File: config.mk
export PLATFORM = ihp-sg13g2
export DESIGN_NAME = seq_calculator_flat
export DESIGN_NICKNAME = d
export VERILOG_FILES = /design/src/rtl/seq_calculator_if.sv /design/src/rtl/seq_calculator.sv /design/src/flat_wrapper.sv
export SDC_FILE = /design/constraint.sdc
export NUM_CORES = 1
export LEC_CHECK = 0
export ABC_AREA = 1
export CELL_PAD_IN_SITES_DETAIL_PLACEMENT = 0
export CELL_PAD_IN_SITES_GLOBAL_PLACEMENT = 1
export CORE_MARGIN = 30
export CORE_UTILIZATION = 49
export CTS_CLUSTER_DIAMETER = 80
export DETAILED_ROUTE_END_ITERATION = 6
export DONT_BUFFER_PORTS = 1
export GPL_TIMING_DRIVEN = 0
export PLACE_DENSITY = 0.8
export SLEW_MARGIN = 5
export SYNTH_ARGS = -nofsm -noshare
export SYNTH_HDL_FRONTEND = slang
export SYNTH_SLANG_ARGS = --single-unit
File: constraint.sdc
create_clock -name i_Clk -period 1.8 [get_ports i_Clk]
set_input_delay 0 -clock i_Clk [delete_from_list [all_inputs] [get_ports i_Clk]]
set_output_delay 0 -clock i_Clk [all_outputs]
set_load 0.005 [all_outputs]
File: src/rtl/seq_calculator_if.sv
// rtl/seq_calculator_if.sv - request/response bundle for seq_calculator
interface seq_calculator_if #(
  parameter int WIDTH = 5
);
  localparam int RES_W = 2 * WIDTH;

  logic             i_Start;
  logic [WIDTH-1:0] i_A;
  logic [WIDTH-1:0] i_B;
  logic [1:0]       i_Calc;
  logic             o_Busy;
  logic             o_Done;
  logic [RES_W-1:0] o_Result;
  logic             o_Neg;
  logic             o_Err;

  modport master (
    output i_Start, i_A, i_B, i_Calc,
    input  o_Busy, o_Done, o_Result, o_Neg, o_Err
  );

  modport slave (
    input  i_Start, i_A, i_B, i_Calc,
    output o_Busy, o_Done, o_Result, o_Neg, o_Err
  );
endinterface

File: src/rtl/seq_calculator.sv
// rtl/seq_calculator.sv - multi-cycle add/sub/mul/div calculator; CALC_DIV_EN builds the divider
module seq_calculator #(
  parameter int WIDTH = 5
) (
  input  logic           i_Clk,
  input  logic           i_Rst_n,
  seq_calculator_if.slave bus
);
  localparam int RES_W = 2 * WIDTH;
  localparam int CNT_W = $clog2(WIDTH + 1);

  typedef enum logic [1:0] {IDLE, RUN, DONE} state_t;

  state_t           state, state_next;
  logic [1:0]       calc_q;
  logic [CNT_W-1:0] cnt;
  logic [RES_W-1:0] acc;
  logic [RES_W-1:0] mcand;
  logic [WIDTH-1:0] mplr;
  logic [RES_W-1:0] mul_acc_next;
  logic             last_iter;

  assign mul_acc_next = acc + (mplr[0] ? mcand : '0);
  assign last_iter    = (cnt == CNT_W'(1));

`ifdef CALC_DIV_EN
  logic [WIDTH-1:0] rem;
  logic [WIDTH-1:0] quot;
  logic [WIDTH-1:0] divisor;
  logic [WIDTH:0]   div_shift;
  logic [WIDTH:0]   div_diff;
  logic             div_fit;
  logic [WIDTH-1:0] div_rem_next;
  logic [WIDTH-1:0] div_quot_next;

  // A borrow out of the trial subtraction means the divisor did not fit.
  assign div_shift     = {rem, quot[WIDTH-1]};
  assign div_diff      = div_shift - {1'b0, divisor};
  assign div_fit       = ~div_diff[WIDTH];
  assign div_rem_next  = div_fit ? div_diff[WIDTH-1:0] : div_shift[WIDTH-1:0];
  assign div_quot_next = {quot[WIDTH-2:0], div_fit};
`endif

  assign bus.o_Busy = (state != IDLE);
  assign bus.o_Done = (state == DONE);

  always_ff @(posedge i_Clk) begin
    if (!i_Rst_n) state <= IDLE;
    else          state <= state_next;
  end

  always_comb begin
    state_next = state;
    case (state)
      IDLE: begin
        if (bus.i_Start) begin
          if (bus.i_Calc == 2'd2) state_next = RUN;
`ifdef CALC_DIV_EN
          else if (bus.i_Calc == 2'd3 && bus.i_B != '0) state_next = RUN;
`endif
          else state_next = DONE;
        end
      end
      RUN:     if (last_iter) state_next = DONE;
      DONE:    state_next = IDLE;
      default: state_next = IDLE;
    endcase
  end

  always_ff @(posedge i_Clk) begin
    if (!i_Rst_n) begin
      calc_q       <= '0;
      cnt          <= '0;
      acc          <= '0;
      mcand        <= '0;
      mplr         <= '0;
      bus.o_Result <= '0;
      bus.o_Neg    <= 1'b0;
      bus.o_Err    <= 1'b0;
`ifdef CALC_DIV_EN
      rem          <= '0;
      quot         <= '0;
      divisor      <= '0;
`endif
    end else begin
      case (state)
        IDLE: begin
          if (bus.i_Start) begin
            calc_q <= bus.i_Calc;
            cnt    <= CNT_W'(WIDTH);
            acc    <= '0;
            mcand  <= RES_W'(bus.i_A);
            mplr   <= bus.i_B;
`ifdef CALC_DIV_EN
            rem     <= '0;
            quot    <= bus.i_A;
            divisor <= bus.i_B;
`endif
            // Single-cycle modes and the error cases resolve on the capture edge.
            case (bus.i_Calc)
              2'd0: begin
                bus.o_Result <= RES_W'(bus.i_A) + RES_W'(bus.i_B);
                bus.o_Neg    <= 1'b0;
                bus.o_Err    <= 1'b0;
              end
              2'd1: begin
                if (bus.i_A < bus.i_B) begin
                  bus.o_Result <= RES_W'(bus.i_B - bus.i_A);
                  bus.o_Neg    <= 1'b1;
                end else begin
                  bus.o_Result <= RES_W'(bus.i_A - bus.i_B);
                  bus.o_Neg    <= 1'b0;
                end
                bus.o_Err <= 1'b0;
              end
              2'd2: ;
              default: begin
`ifdef CALC_DIV_EN
                if (bus.i_B == '0) begin
                  bus.o_Result <= '0;
                  bus.o_Neg    <= 1'b0;
                  bus.o_Err    <= 1'b1;
                end
`else
                bus.o_Result <= '0;
                bus.o_Neg    <= 1'b0;
                bus.o_Err    <= 1'b1;
`endif
              end
            endcase
          end
        end
        RUN: begin
          cnt <= cnt - CNT_W'(1);
          if (calc_q == 2'd2) begin
            acc   <= mul_acc_next;
            mcand <= mcand << 1;
            mplr  <= mplr >> 1;
          end
`ifdef CALC_DIV_EN
          else begin
            rem  <= div_rem_next;
            quot <= div_quot_next;
          end
`endif
          if (last_iter) begin
`ifdef CALC_DIV_EN
            bus.o_Result <= (calc_q == 2'd2) ? mul_acc_next : {div_rem_next, div_quot_next};
`else
            bus.o_Result <= (calc_q == 2'd2) ? mul_acc_next : '0;
`endif
            bus.o_Neg <= 1'b0;
            bus.o_Err <= 1'b0;
          end
        end
        default: ;
      endcase
    end
  end
endmodule

File: src/flat_wrapper.sv
// flat-port wrapper written by rule: the top's interface ports become plain ports
module seq_calculator_flat 
#(
  parameter int WIDTH = 5
)
  (i_Clk, i_Rst_n, bus_i_Start, bus_i_A, bus_i_B, bus_i_Calc, bus_o_Busy, bus_o_Done, bus_o_Result, bus_o_Neg, bus_o_Err);
  seq_calculator_if #(.WIDTH(WIDTH)) bus_i ();
  input  logic i_Clk;
  input  logic i_Rst_n;
  input wire logic [$bits(bus_i.i_Start)-1:0] bus_i_Start;
  input wire logic [$bits(bus_i.i_A)-1:0] bus_i_A;
  input wire logic [$bits(bus_i.i_B)-1:0] bus_i_B;
  input wire logic [$bits(bus_i.i_Calc)-1:0] bus_i_Calc;
  output wire logic [$bits(bus_i.o_Busy)-1:0] bus_o_Busy;
  output wire logic [$bits(bus_i.o_Done)-1:0] bus_o_Done;
  output wire logic [$bits(bus_i.o_Result)-1:0] bus_o_Result;
  output wire logic [$bits(bus_i.o_Neg)-1:0] bus_o_Neg;
  output wire logic [$bits(bus_i.o_Err)-1:0] bus_o_Err;
  assign bus_i.i_Start = bus_i_Start;
  assign bus_i.i_A = bus_i_A;
  assign bus_i.i_B = bus_i_B;
  assign bus_i.i_Calc = bus_i_Calc;
  assign bus_o_Busy = bus_i.o_Busy;
  assign bus_o_Done = bus_i.o_Done;
  assign bus_o_Result = bus_i.o_Result;
  assign bus_o_Neg = bus_i.o_Neg;
  assign bus_o_Err = bus_i.o_Err;
  seq_calculator #(.WIDTH(WIDTH)) u_core (.i_Clk(i_Clk), .i_Rst_n(i_Rst_n), .bus(bus_i));
endmodule
==> run_results.csv, run 1 <==
group,metric,value,unit
status,outcome,"complete, no violations",
min_path,hp-start,"bus_i_B[0]",
yosys,yosysTopAreaCell,"dfrbpq_1",
sta,hold_viol,0,
min_path,hold_path_end,"u_core.mplr[0]$_SDFFE_PN0P_",
worst_setup_path,crit_path_end_kind,"flip-flop",
grt,grt_max_degree,9,
clock_tree,clock_sinks,44,
worst_setup_path,path_cells,"buf_8 -> buf_16 -> nand3_1 -> o21ai_1 -> nand2_2 -> nand2_2 -> nand2_2 -> nand2_2 -> nand2_2 -> nand2_2 -> nand2_2 -> nand2_2 -> nand2_2 -> nand2_2 -> nand2_2 -> nand2_2 -> nand2_2 -> nand3_1 -> nand3_1 -> a21oi_1",
drt,drt_iter0_drc,163,
floorplan,core-area,0.009718,mm²
pwr,power_leakage,265.7,nW
grt,grt-ovfl-total,0,
clock_tree,tritoncts,"built",
sta,rsz0062_at_grt,"true",
worst_setup_path,regToRegSetupSlack,0.15,ns
place,hpwl,8147,µm
floorplan,die_area,0.02541,mm²
worst_setup_path,path_max_fanout,8,
min_path,min_path_cells,4,
yosys,muxShareOfSynthArea,0,%
sta,maxSlewViolCount,0,
sta,max-slew-margin-rel,89.05,%
floorplan,dieWidth,159.4,µm
worst_setup_path,rr_startpoint,"u_core.mplr[0]$_SDFFE_PN0P_",
sta,finalCriticalPeriod,1.651,ns
floorplan,die_h,159.4,µm
sta,finClkSkew,0.005189,ns
drt,drt_pass1_iterations,4,
place,dpl.cell_count,416,
drt,drc,0,
final_layout,stdcell_area,0.005753,mm²
sta,period_share,91.75,%
sta,fmax,605.5,MHz
drt,wl,10420,µm
final_layout,fill_cells,576,
floorplan,start_util,49.83,%
yosys,yosysWarnings,1,
yosys,synth_ff_type,"dfrbpq_1",
floorplan,row_count,26,
floorplan,nWellTaps,0,
pwr,ir_drop,5.424,mV
grt,grt_pass1_wl,16480,µm
min_path,hold_path_class,"primary input to flip-flop",
worst_setup_path,arrival,1.75,ns
yosys,synth-simple-area-share,24.66,%
yosys,yosysUniqueCellTypes,27,
final_layout,n_antenna_cell,0,
yosys,syn_avg_cell_area,13.53,µm²
sta,timing.setup.tns,0,ns
grt,antenna_found_initial,0,
worst_setup_path,max_stage_delay,0.20,ns
clock_tree,cts_root_buf,"buf_4",
yosys,synth-xor-area-share,2.398,%
final_layout,drive_above_1_share,8.150,%
yosys,synthTopCellsByArea,"dfrbpq_1 45%, a21oi_1 11%, nor2_1 7.0%",
clock_tree,cts_max_level,3,
worst_setup_path,critPathMostFrequentCell,"nand2_2",
yosys,netlist_top_cells_count,"60 x a21oi_1, 47 x nor2_1, 44 x dfrbpq_1",
pwr,power_density,366.4,mW/mm²
yosys,synth_compound_area_share,21.24,%
worst_setup_path,cp.required,1.89,ns
worst_setup_path,critical_path.slowest_cell,"dfrbpq_2",
sta,setup_violations,0,
yosys,post-synth-top-count-cell,"a21oi_1",
worst_setup_path,crit_type,"flip-flop to flip-flop",
yosys,synth_comb_area_leader,"simple AND/OR/NAND/NOR gates",
drt,wl_per_cell,22.94,µm
yosys,synthCells,358,
yosys,synth_top_area_share,44.52,%
clock_tree,cts_buffer_depth,2,
final_layout,fin_nets,467,
drt,vias,2532,
final_layout,final_cells,454,
yosys,netlist_area,0.004843,mm²
worst_setup_path,r2r_end,"u_core.bus.o_Result[9]$_SDFFE_PN0P_",
grt,grt_usage,5.692,%
clock_tree,clkSlewWorstSetupHoldPaths,0.05,ns
clock_tree,insertion_delay,0.23,ns
final_layout,syn_to_final_growth,18.81,%
floorplan,ios,29,
yosys,synth_seq_area_share,44.52,%
sta,drv_fanout,0,
grt,grt_pass1_vias,2591,
sta,worst_pin_slew,0.2745,ns
drt,viasPerCell,5.577,
worst_setup_path,rr_worst_depth,20,
drt,ant_nets,0,
place,gp_congestion,0.4981,
yosys,synth-seq-cells,44,
place,placed_area,0.005264,mm²
pwr,power,2.108,mW
clock_tree,cts_buffers,9,
worst_setup_path,cp-start-kind,"flip-flop",
run,cap_viol_max_count,0,
place,place.port_buffers,0,
[worst max-delay path by stage]
stage / to / slack, ns / from
finish: u_core.bus.o_Result[9]$_SDFFE_PN0P_ / 0.15 / u_core.mplr[0]$_SDFFE_PN0P_
global route: u_core.bus.o_Result[9]$_SDFFE_PN0P_ / -0.04 / u_core.mplr[0]$_SDFFE_PN0P_
CTS: u_core.acc[8]$_SDFFE_PN0P_ / 0.02 / u_core.state[0]$_SDFFE_PN0P_
detailed placement: u_core.acc[8]$_SDFFE_PN0P_ / -0.25 / u_core.state[0]$_SDFFE_PN0P_
global placement: u_core.bus.o_Result[1]$_SDFFE_PN0P_ / 0.009 / u_core.state[0]$_SDFFE_PN0P_
floorplan: u_core.bus.o_Result[8]$_SDFFE_PN0P_ / 0.38 / u_core.mplr[0]$_SDFFE_PN0P_
[metal layers]
metal   wire, µm  part of all wire [%]  global-route usage (%)
Metal2      5393                    52                   14.13
Metal3      4697                    45                   9.187
Metal4       262                   2.5                       0
Metal5        62                  0.60                       0
[critical path, delay by kind of cell (launching register included)]
family	cells	cell delay, ns
AOI/OAI and AO/OA	2	0.24
and+or+nand+nor	16	0.92
buffers and inverters	2	0.15
DFF	1	0.20
[registers in the layout (all words and copies together), names as in the netlist, 2 cells and up]
| register | flops |
|---|---|
| u_core.state | 2 |
| u_core.acc | 10 |
| u_core.mplr | 5 |
| u_core.cnt | 3 |
| u_core.bus.o_Result | 10 |
| u_core.mcand | 10 |
| u_core.calc_q | 2 |
[per-stage QoR]
step / utilization, % / hold WS, ns / worst slack [ns]
floorplan: - / 0.1135 / 0.3786
global placement: 53.04 / 0.1228 / 0.008757
detailed placement: 54.16 / 0.1255 / -0.2514
CTS: 57.67 / 0.01149 / 0.01503
global route: 59.20 / 0.01818 / -0.03898
finish: 59.20 / 0.02412 / 0.1486
[layout make-up]
| type | instances | area, µm² | share of cell area [%] |
|---|---|---|---|
| inverter | 43 | 243.1 | 4.226 |
| buffer | 12 | 103.4 | 1.798 |
| multi-input combinational | 258 | 2342 | 40.71 |
| timing repair buffer | 40 | 435.5 | 7.569 |
| tie | 44 | 319.3 | 5.550 |
| sequential | 44 | 2157 | 37.50 |
| clock buffer | 9 | 130.6 | 2.271 |
| clock inverter | 4 | 21.77 | 0.3784 |
[cell usage in the layout, fill, tap and decap left out, types with 3 or more instances in the layout]
cell           instances
a21oi_1               60
nor2_1                46
inv_1                 44
tiehi                 44
dfrbpq_1              43
buf_1                 35
o21ai_1               33
nand2_1               28
nand3_1               22
nand2_2               13
a22oi_1               12
dlygate4sd3_1         11
nor2b_1               10
buf_4                  9
nand2b_1               5
xor2_1                 5
nor3_1                 4
buf_2                  4
nor2b_2                3
or2_1                  3
xnor2_1                3
[cell families (layout without fill, tap and decap cells)]
family | count (synthesis) | after routing
simple gates | 141 | 141
flops | 44 | 44
compound gates | 109 | 109
xor+xnor | 8 | 8
buf+inv | 55 | 108
other cells | 1 | 44
[power by group]
part | switching (mW) | total, mW | internal [mW]
Clock | 0.228 | 0.419 | 0.191
Sequential | 0.0267 | 1.41 | 1.39
Combinational | 0.171 | 0.275 | 0.104
Total | 0.425 | 2.11 | 1.68
[timing repair]
item,CTS,global route
resized for setup,4,8
setup buffers,0,14
hold buffers,11,0
hold endpoints to repair,12,0
endpoints found under the setup margin,19,19
pin swaps,0,6
Power figures use the tool's default switching activity.
==> run 2, diff against run 1 <==
--- a/config.mk
+++ b/config.mk
@@ -9,12 +9,12 @@
 export CELL_PAD_IN_SITES_DETAIL_PLACEMENT = 0
 export CELL_PAD_IN_SITES_GLOBAL_PLACEMENT = 1
 export CORE_MARGIN = 30
-export CORE_UTILIZATION = 49
+export CORE_UTILIZATION = 40
 export CTS_CLUSTER_DIAMETER = 80
 export DETAILED_ROUTE_END_ITERATION = 6
 export DONT_BUFFER_PORTS = 1
 export GPL_TIMING_DRIVEN = 0
-export PLACE_DENSITY = 0.8
+export PLACE_DENSITY = 0.67
 export SLEW_MARGIN = 5
 export SYNTH_ARGS = -nofsm -noshare
 export SYNTH_HDL_FRONTEND = slang
==> constraint.sdc (replaced) <==
create_clock -name i_Clk -period 1.9 [get_ports i_Clk]
set_input_delay 0 -clock i_Clk [delete_from_list [all_inputs] [get_ports i_Clk]]
set_output_delay 0 -clock i_Clk [all_outputs]
set_load 0.005 [all_outputs]
==> run_results.csv, run 2 (synthesis gave the netlist of run 1 again) <==
group,metric,value,unit
place,gp_congestion,0.4906,
clock_tree,clock_sinks,44,
sta,maxSlewViolCount,0,
floorplan,row_count,29,
worst_setup_path,cp-start-kind,"flip-flop",
place,pre_cts_ws,-0.2046,ns
sta,setup_violations,0,
drt,viasPerCell,5.629,
worst_setup_path,max_stage_delay,0.21,ns
drt,drc,0,
final_layout,fin_nets,455,
sta,hold_viol,0,
min_path,hp-start,"bus_i_B[0]",
grt,grt_util_metal4,0.04662,%
grt,grt-ovfl-total,0,
final_layout,final_common_cell,"a21oi_1",
clock_tree,tritoncts,"built",
drt,ant_nets,0,
sta,drv_fanout,0,
sta,worst_pin_slew,0.2776,ns
drt,wl,10810,µm
worst_setup_path,critPathMostFrequentCell,"buf_2",
clock_tree,cts_buffer_depth,2,
worst_setup_path,crit_path_end_kind,"flip-flop",
clock_tree,cts_buffers,9,
sta,finClkSkew,0.004771,ns
clock_tree,clkSlewWorstSetupHoldPaths,0.05,ns
floorplan,die_area,0.02891,mm²
worst_setup_path,cp.required,2.01,ns
grt,busiest_layer,"Metal2",
place,hpwl,8554,µm
sta,worst_slack,0.1623,ns
status,outcome,"complete, no violations",
floorplan,start_util,40.37,%
floorplan,core-area,0.01200,mm²
drt,drt_pass1_iterations,4,
place,place.port_buffers,0,
worst_setup_path,cp-startpoint,"u_core.state[0]$_SDFFE_PN0P_",
worst_setup_path,arrival,1.85,ns
worst_setup_path,critical_path.slowest_cell,"dfrbpq_1",
floorplan,die_h,170.0,µm
pwr,power_leakage,407.9,nW
drt,drt_iter0_drc,84,
place,dpl.cell_count,416,
floorplan,nWellTaps,0,
final_layout,syn_to_final_growth,16.49,%
final_layout,drive_above_1_share,7.919,%
final_layout,final_util,47.02,%
drt,route.metal3.wl,5033,µm
pwr,power_density,354.3,mW/mm²
sta,fmax,575.5,MHz
sta,max-slew-margin-rel,88.93,%
floorplan,ios,29,
run,cap_viol_max_count,0,
final_layout,final_cells,442,
floorplan,dieWidth,170.0,µm
final_layout,final_cell_mix,"60 x a21oi_1, 46 x nor2_1, 45 x inv_1",
drt,wl_metal2,5526,µm
final_layout,n_antenna_cell,0,
min_path,hold_path_class,"primary input to flip-flop",
clock_tree,insertion_delay,0.24,ns
drt,wl_metal4,254,µm
drt,vias,2488,
final_layout,fill_cells,779,
worst_setup_path,rr_startpoint,"u_core.state[0]$_SDFFE_PN0P_",
grt,grt_pass1_wl,16570,µm
clock_tree,cts_max_level,3,
grt,use_metal3,8.613,%
pwr,ir_drop,3.582,mV
sta,rsz0062_at_grt,"false",
grt,grt_pass1_vias,2507,
sta,timing.setup.tns,0,ns
grt,antenna_found_initial,0,
grt,grt_max_degree,9,
sta,hold_slack,0.01245,ns
drt,wl_per_cell,24.46,µm
grt,grt.metal2_usage,12.65,%
final_layout,reg_top3,"u_core.acc x10, u_core.bus.o_Result x10, u_core.mcand x10",
sta,finalCriticalPeriod,1.738,ns
worst_setup_path,crit_type,"flip-flop to flip-flop",
clock_tree,cts_root_buf,"buf_4",
grt,grt_usage,5.220,%
worst_setup_path,path_max_fanout,8,
worst_setup_path,path_cells,"inv_1 -> nor2_2 -> inv_4 -> nor2_2 -> buf_2 -> nor2_1 -> inv_2 -> buf_2 -> buf_1 -> buf_2 -> o21ai_1 -> a21oi_1",
sta,period_share,91.46,%
==> run 2: cell count changes in the layout (fill, tap and decap cells not counted) <==
cell	previous run	this run
buf_2	4	3
buf_1	35	24
inv_1	44	45
buf_16	1	0
buf_8	1	2
inv_2	2	1
==> run 2: worst max-delay path: cells and delay by family, from the launching register on <==
kind | cells | cell delay, ns
buffers and inverters | 7 | 0.86
AND/OR/NAND/NOR | 3 | 0.39
flip-flops | 1 | 0.21
AO/OA/AOI/OAI | 2 | 0.16
==> run 2: layout make-up <==
type / instances / area [µm²] / area share, %
plain buffers: 12 / 103.4 / 1.833
multi-input cells: 258 / 2342 / 41.52
clock inverters: 4 / 21.77 / 0.3860
repair buffers: 28 / 324.8 / 5.757
clock buffers: 9 / 130.6 / 2.316
flip-flops and latches: 44 / 2157 / 38.24
inverters: 43 / 241.3 / 4.278
tie cells: 44 / 319.3 / 5.661
==> run 2: per-stage QoR <==
step	power [mW]	instance area, µm²
finish	1.999	5641
global route	2.084	5641
CTS	2.014	5603
detailed placement	1.593	5264
global placement	1.579	5155
floorplan	1.516	5155
==> run 2: report_power, final <==
group          total, mW  switching [mW]  internal (mW)
sequential          1.34          0.0259           1.31
combinational      0.257           0.164         0.0933
clock              0.401           0.220          0.181
total               2.00           0.410           1.59
==> run 2: timing repair <==
| action | CTS | global route |
|---|---|---|
| resized for setup | 3 | 6 |
| setup buffers | 0 | 2 |
| pin swaps | 0 | 5 |
| setup endpoints to repair | 13 | 17 |
| hold buffers | 11 | 0 |
| hold endpoints to repair | 13 | 0 |
==> run 2: path summary, 6_finish.rpt <==
check                                end  slack (ns)  cells after the start
min reg2reg   u_core.cnt[1]$_SDFFE_PN0P_        0.31                      2
min          u_core.mplr[0]$_SDFFE_PN0P_        0.01                      4
max          u_core.mplr[3]$_SDFFE_PN0P_        0.16                     12
max reg2reg  u_core.mplr[3]$_SDFFE_PN0P_        0.16                     12
==> run 2: per-layer routing <==
metal	part of all wire, %	up-vias
Metal1	-	1351
Metal4	2.3	0
Metal3	47	36
Metal5	0	-
Metal2	51	1101
==> run 3, diff against run 2 <==
--- a/config.mk
+++ b/config.mk
@@ -8,6 +8,7 @@
 export ABC_AREA = 1
 export CELL_PAD_IN_SITES_DETAIL_PLACEMENT = 0
 export CELL_PAD_IN_SITES_GLOBAL_PLACEMENT = 1
+export CORE_ASPECT_RATIO = 1.2
 export CORE_MARGIN = 30
 export CORE_UTILIZATION = 40
 export CTS_CLUSTER_DIAMETER = 80
==> run_results.csv, run 3 (synthesis gave the netlist of run 1 again) <==
group,metric,value,unit
final_layout,syn_to_final_growth,16.49,%
grt,grt_usage,5.188,%
worst_setup_path,critical_path.top_delay_family,"simple AND/OR/NAND/NOR gates",
grt,grt_max_degree,9,
floorplan,ios,29,
worst_setup_path,cp-startpoint,"u_core.mplr[0]$_SDFFE_PN0P_",
worst_setup_path,crit_type,"flip-flop to flip-flop",
place,place.port_buffers,0,
drt,viasPerCell,5.603,
status,outcome,"complete, no violations",
min_path,hold_path_class,"primary input to flip-flop",
worst_setup_path,r2r_end,"u_core.bus.o_Result[9]$_SDFFE_PN0P_",
sta,max-slew-margin-rel,88.52,%
drt,drt_iter0_drc,98,
grt,grt_pass1_wl,17090,µm
run,cap_viol_max_count,0,
floorplan,dieWidth,160.4,µm
clock_tree,cts_root_buf,"buf_4",
drt,vias,2482,
sta,maxSlewViolCount,0,
drt,drt_pass1_iterations,4,
clock_tree,clkSlewWorstSetupHoldPaths,0.05,ns
worst_setup_path,cp.required,2.00,ns
worst_setup_path,max_stage_delay,0.20,ns
sta,period_share,89.84,%
final_layout,fill_cells,740,
final_layout,final_common_cell,"a21oi_1",
final_layout,final_util,48.22,%
worst_setup_path,crit_cells,20,
sta,finalCriticalPeriod,1.707,ns
floorplan,die_h,180.5,µm
worst_setup_path,path_buf_inv,2,
floorplan,core-area,0.01170,mm²
drt,wl_per_cell,24.21,µm
final_layout,drive_above_1_share,8.126,%
worst_setup_path,path_max_fanout,8,
worst_setup_path,path_cells,"buf_8 -> buf_4 -> nand3_1 -> o21ai_1 -> nand2_2 -> nand2_2 -> nand2_2 -> nand2_2 -> nand2_2 -> nand2_2 -> nand2_2 -> nand2_2 -> nand2_2 -> nand2_2 -> nand2_2 -> nand2_2 -> nand2_2 -> nand3_1 -> nand3_1 -> a21oi_1",
floorplan,die_area,0.02897,mm²
worst_setup_path,arrival,1.81,ns
clock_tree,cts_buffer_depth,2,
clock_tree,clock_sinks,44,
grt,grt-ovfl-total,0,
grt,grt_pass1_vias,2642,
worst_setup_path,rr_startpoint,"u_core.mplr[0]$_SDFFE_PN0P_",
sta,setup_violations,0,
drt,wl,10730,µm
sta,worst_pin_slew,0.2877,ns
clock_tree,insertion_delay,0.24,ns
drt,drc,0,
sta,fmax,585.8,MHz
clock_tree,cts_max_level,3,
clock_tree,tritoncts,"built",
pwr,power_density,353.8,mW/mm²
pwr,power_leakage,393.5,nW
worst_setup_path,critPathMostFrequentCell,"nand2_2",
place,hpwl,8543,µm
sta,rsz0062_at_grt,"true",
drt,ant_nets,0,
worst_setup_path,critical_path.slowest_cell,"dfrbpq_2",
sta,hold_viol,0,
sta,drv_fanout,0,
pwr,ir_drop,2.386,mV
place,gp_congestion,0.5002,
worst_setup_path,cp-start-kind,"flip-flop",
sta,timing.setup.tns,0,ns
clock_tree,cts_buffers,9,
grt,antenna_found_initial,0,
final_layout,n_antenna_cell,0,
worst_setup_path,crit_path_end_kind,"flip-flop",
worst_setup_path,worstSetupEndpoint,"u_core.bus.o_Result[9]$_SDFFE_PN0P_",
worst_setup_path,regToRegSetupSlack,0.19,ns
final_layout,fin_nets,456,
sta,finClkSkew,0.007519,ns
floorplan,start_util,41.39,%
final_layout,final_cell_mix,"60 x a21oi_1, 46 x nor2_1, 45 x inv_1",
worst_setup_path,rr_worst_depth,20,
floorplan,row_count,31,
floorplan,nWellTaps,0,
final_layout,reg_top3,"u_core.acc x10, u_core.bus.o_Result x10, u_core.mcand x10",
-- run 3: cell count changes in the layout (fill, tap and decap cells not counted), sizes merged --
cell and delta:
buf +1
-- run 3: stage by stage --
stage / power [mW] / worst slack (ns) / cell area [µm²] / cells / hold WS, ns
6_report: 1.996 / 0.1931 / 5641 / 443 / 0.01312
3_3_place_gp: 1.580 / 0.07544 / 5155 / 401 / 0.1242
5_1_grt: 2.084 / -0.008997 / 5641 / 443 / 0.03195
2_1_floorplan: 1.516 / 0.4786 / 5155 / 401 / 0.1135
3_5_place_dp: 1.593 / -0.2105 / 5264 / 416 / 0.1249
4_1_cts: 2.011 / 0.04826 / 5603 / 440 / 0.008243
-- run 3: worst reg2reg max path: stages (launching register included) --
cell	delay [ns]
dfrbpq_2	0.20
buf_8	0.07
buf_4	0.10
nand3_1	0.11
o21ai_1	0.15
nand2_2	0.09
nand2_2	0.05
nand2_2	0.05
nand2_2	0.04
nand2_2	0.06
nand2_2	0.05
nand2_2	0.05
nand2_2	0.04
nand2_2	0.06
nand2_2	0.04
nand2_2	0.06
nand2_2	0.05
nand2_2	0.05
nand3_1	0.05
nand3_1	0.10
a21oi_1	0.08
-- run 3: final cells by class --
type	instances	area (µm²)	area share [%]
Multi-Input combinational cell	258	2342	41.52
Sequential cell	44	2157	38.24
Timing Repair Buffer	29	324.8	5.757
Tie cell	44	319.3	5.661
Inverter	43	241.3	4.278
Clock buffer	9	130.6	2.316
Buffer	12	103.4	1.833
Clock inverter	4	21.77	0.3860
-- run 3: how the worst min path moves through the flow --
stage / start / end / slack, ns / depth (start not counted)
6_report: bus_i_B[0] / u_core.mplr[0]$_SDFFE_PN0P_ / 0.01 / 4
3_5_place_dp: bus_i_Calc[1] / u_core.bus.o_Err$_SDFFE_PN0P_ / 0.12 / 2
3_3_place_gp: bus_i_Calc[1] / u_core.bus.o_Err$_SDFFE_PN0P_ / 0.12 / 2
4_1_cts: bus_i_B[0] / u_core.mplr[0]$_SDFFE_PN0P_ / 0.008 / 4
2_1_floorplan: bus_i_Calc[1] / u_core.bus.o_Err$_SDFFE_PN0P_ / 0.11 / 2
5_1_grt: bus_i_B[0] / u_core.mplr[0]$_SDFFE_PN0P_ / 0.03 / 4
-- run 3: layer usage --
metal   track usage (%)  vias to the layer above  wire [µm]
Metal1                -                     1356          -
Metal2            12.44                     1104       5741
Metal3            8.600                       22       4884
Metal4           0.1064                        0        100
Metal5                0                        -          0
-- run 3: timing repair --
action	in CTS	in global routing
pin swaps	0	4
endpoints found under the hold margin	12	0
gates cloned	0	0
setup endpoints to repair	13	18
setup buffers	0	3
gates resized for setup	3	6
hold buffers	11	0
-- run 3: where the power goes --
group | switching, mW | internal [mW] | total [mW]
sequential | 0.0261 | 1.31 | 1.34
combinational | 0.161 | 0.0921 | 0.253
clock | 0.222 | 0.181 | 0.403
total | 0.409 | 1.59 | 2.00
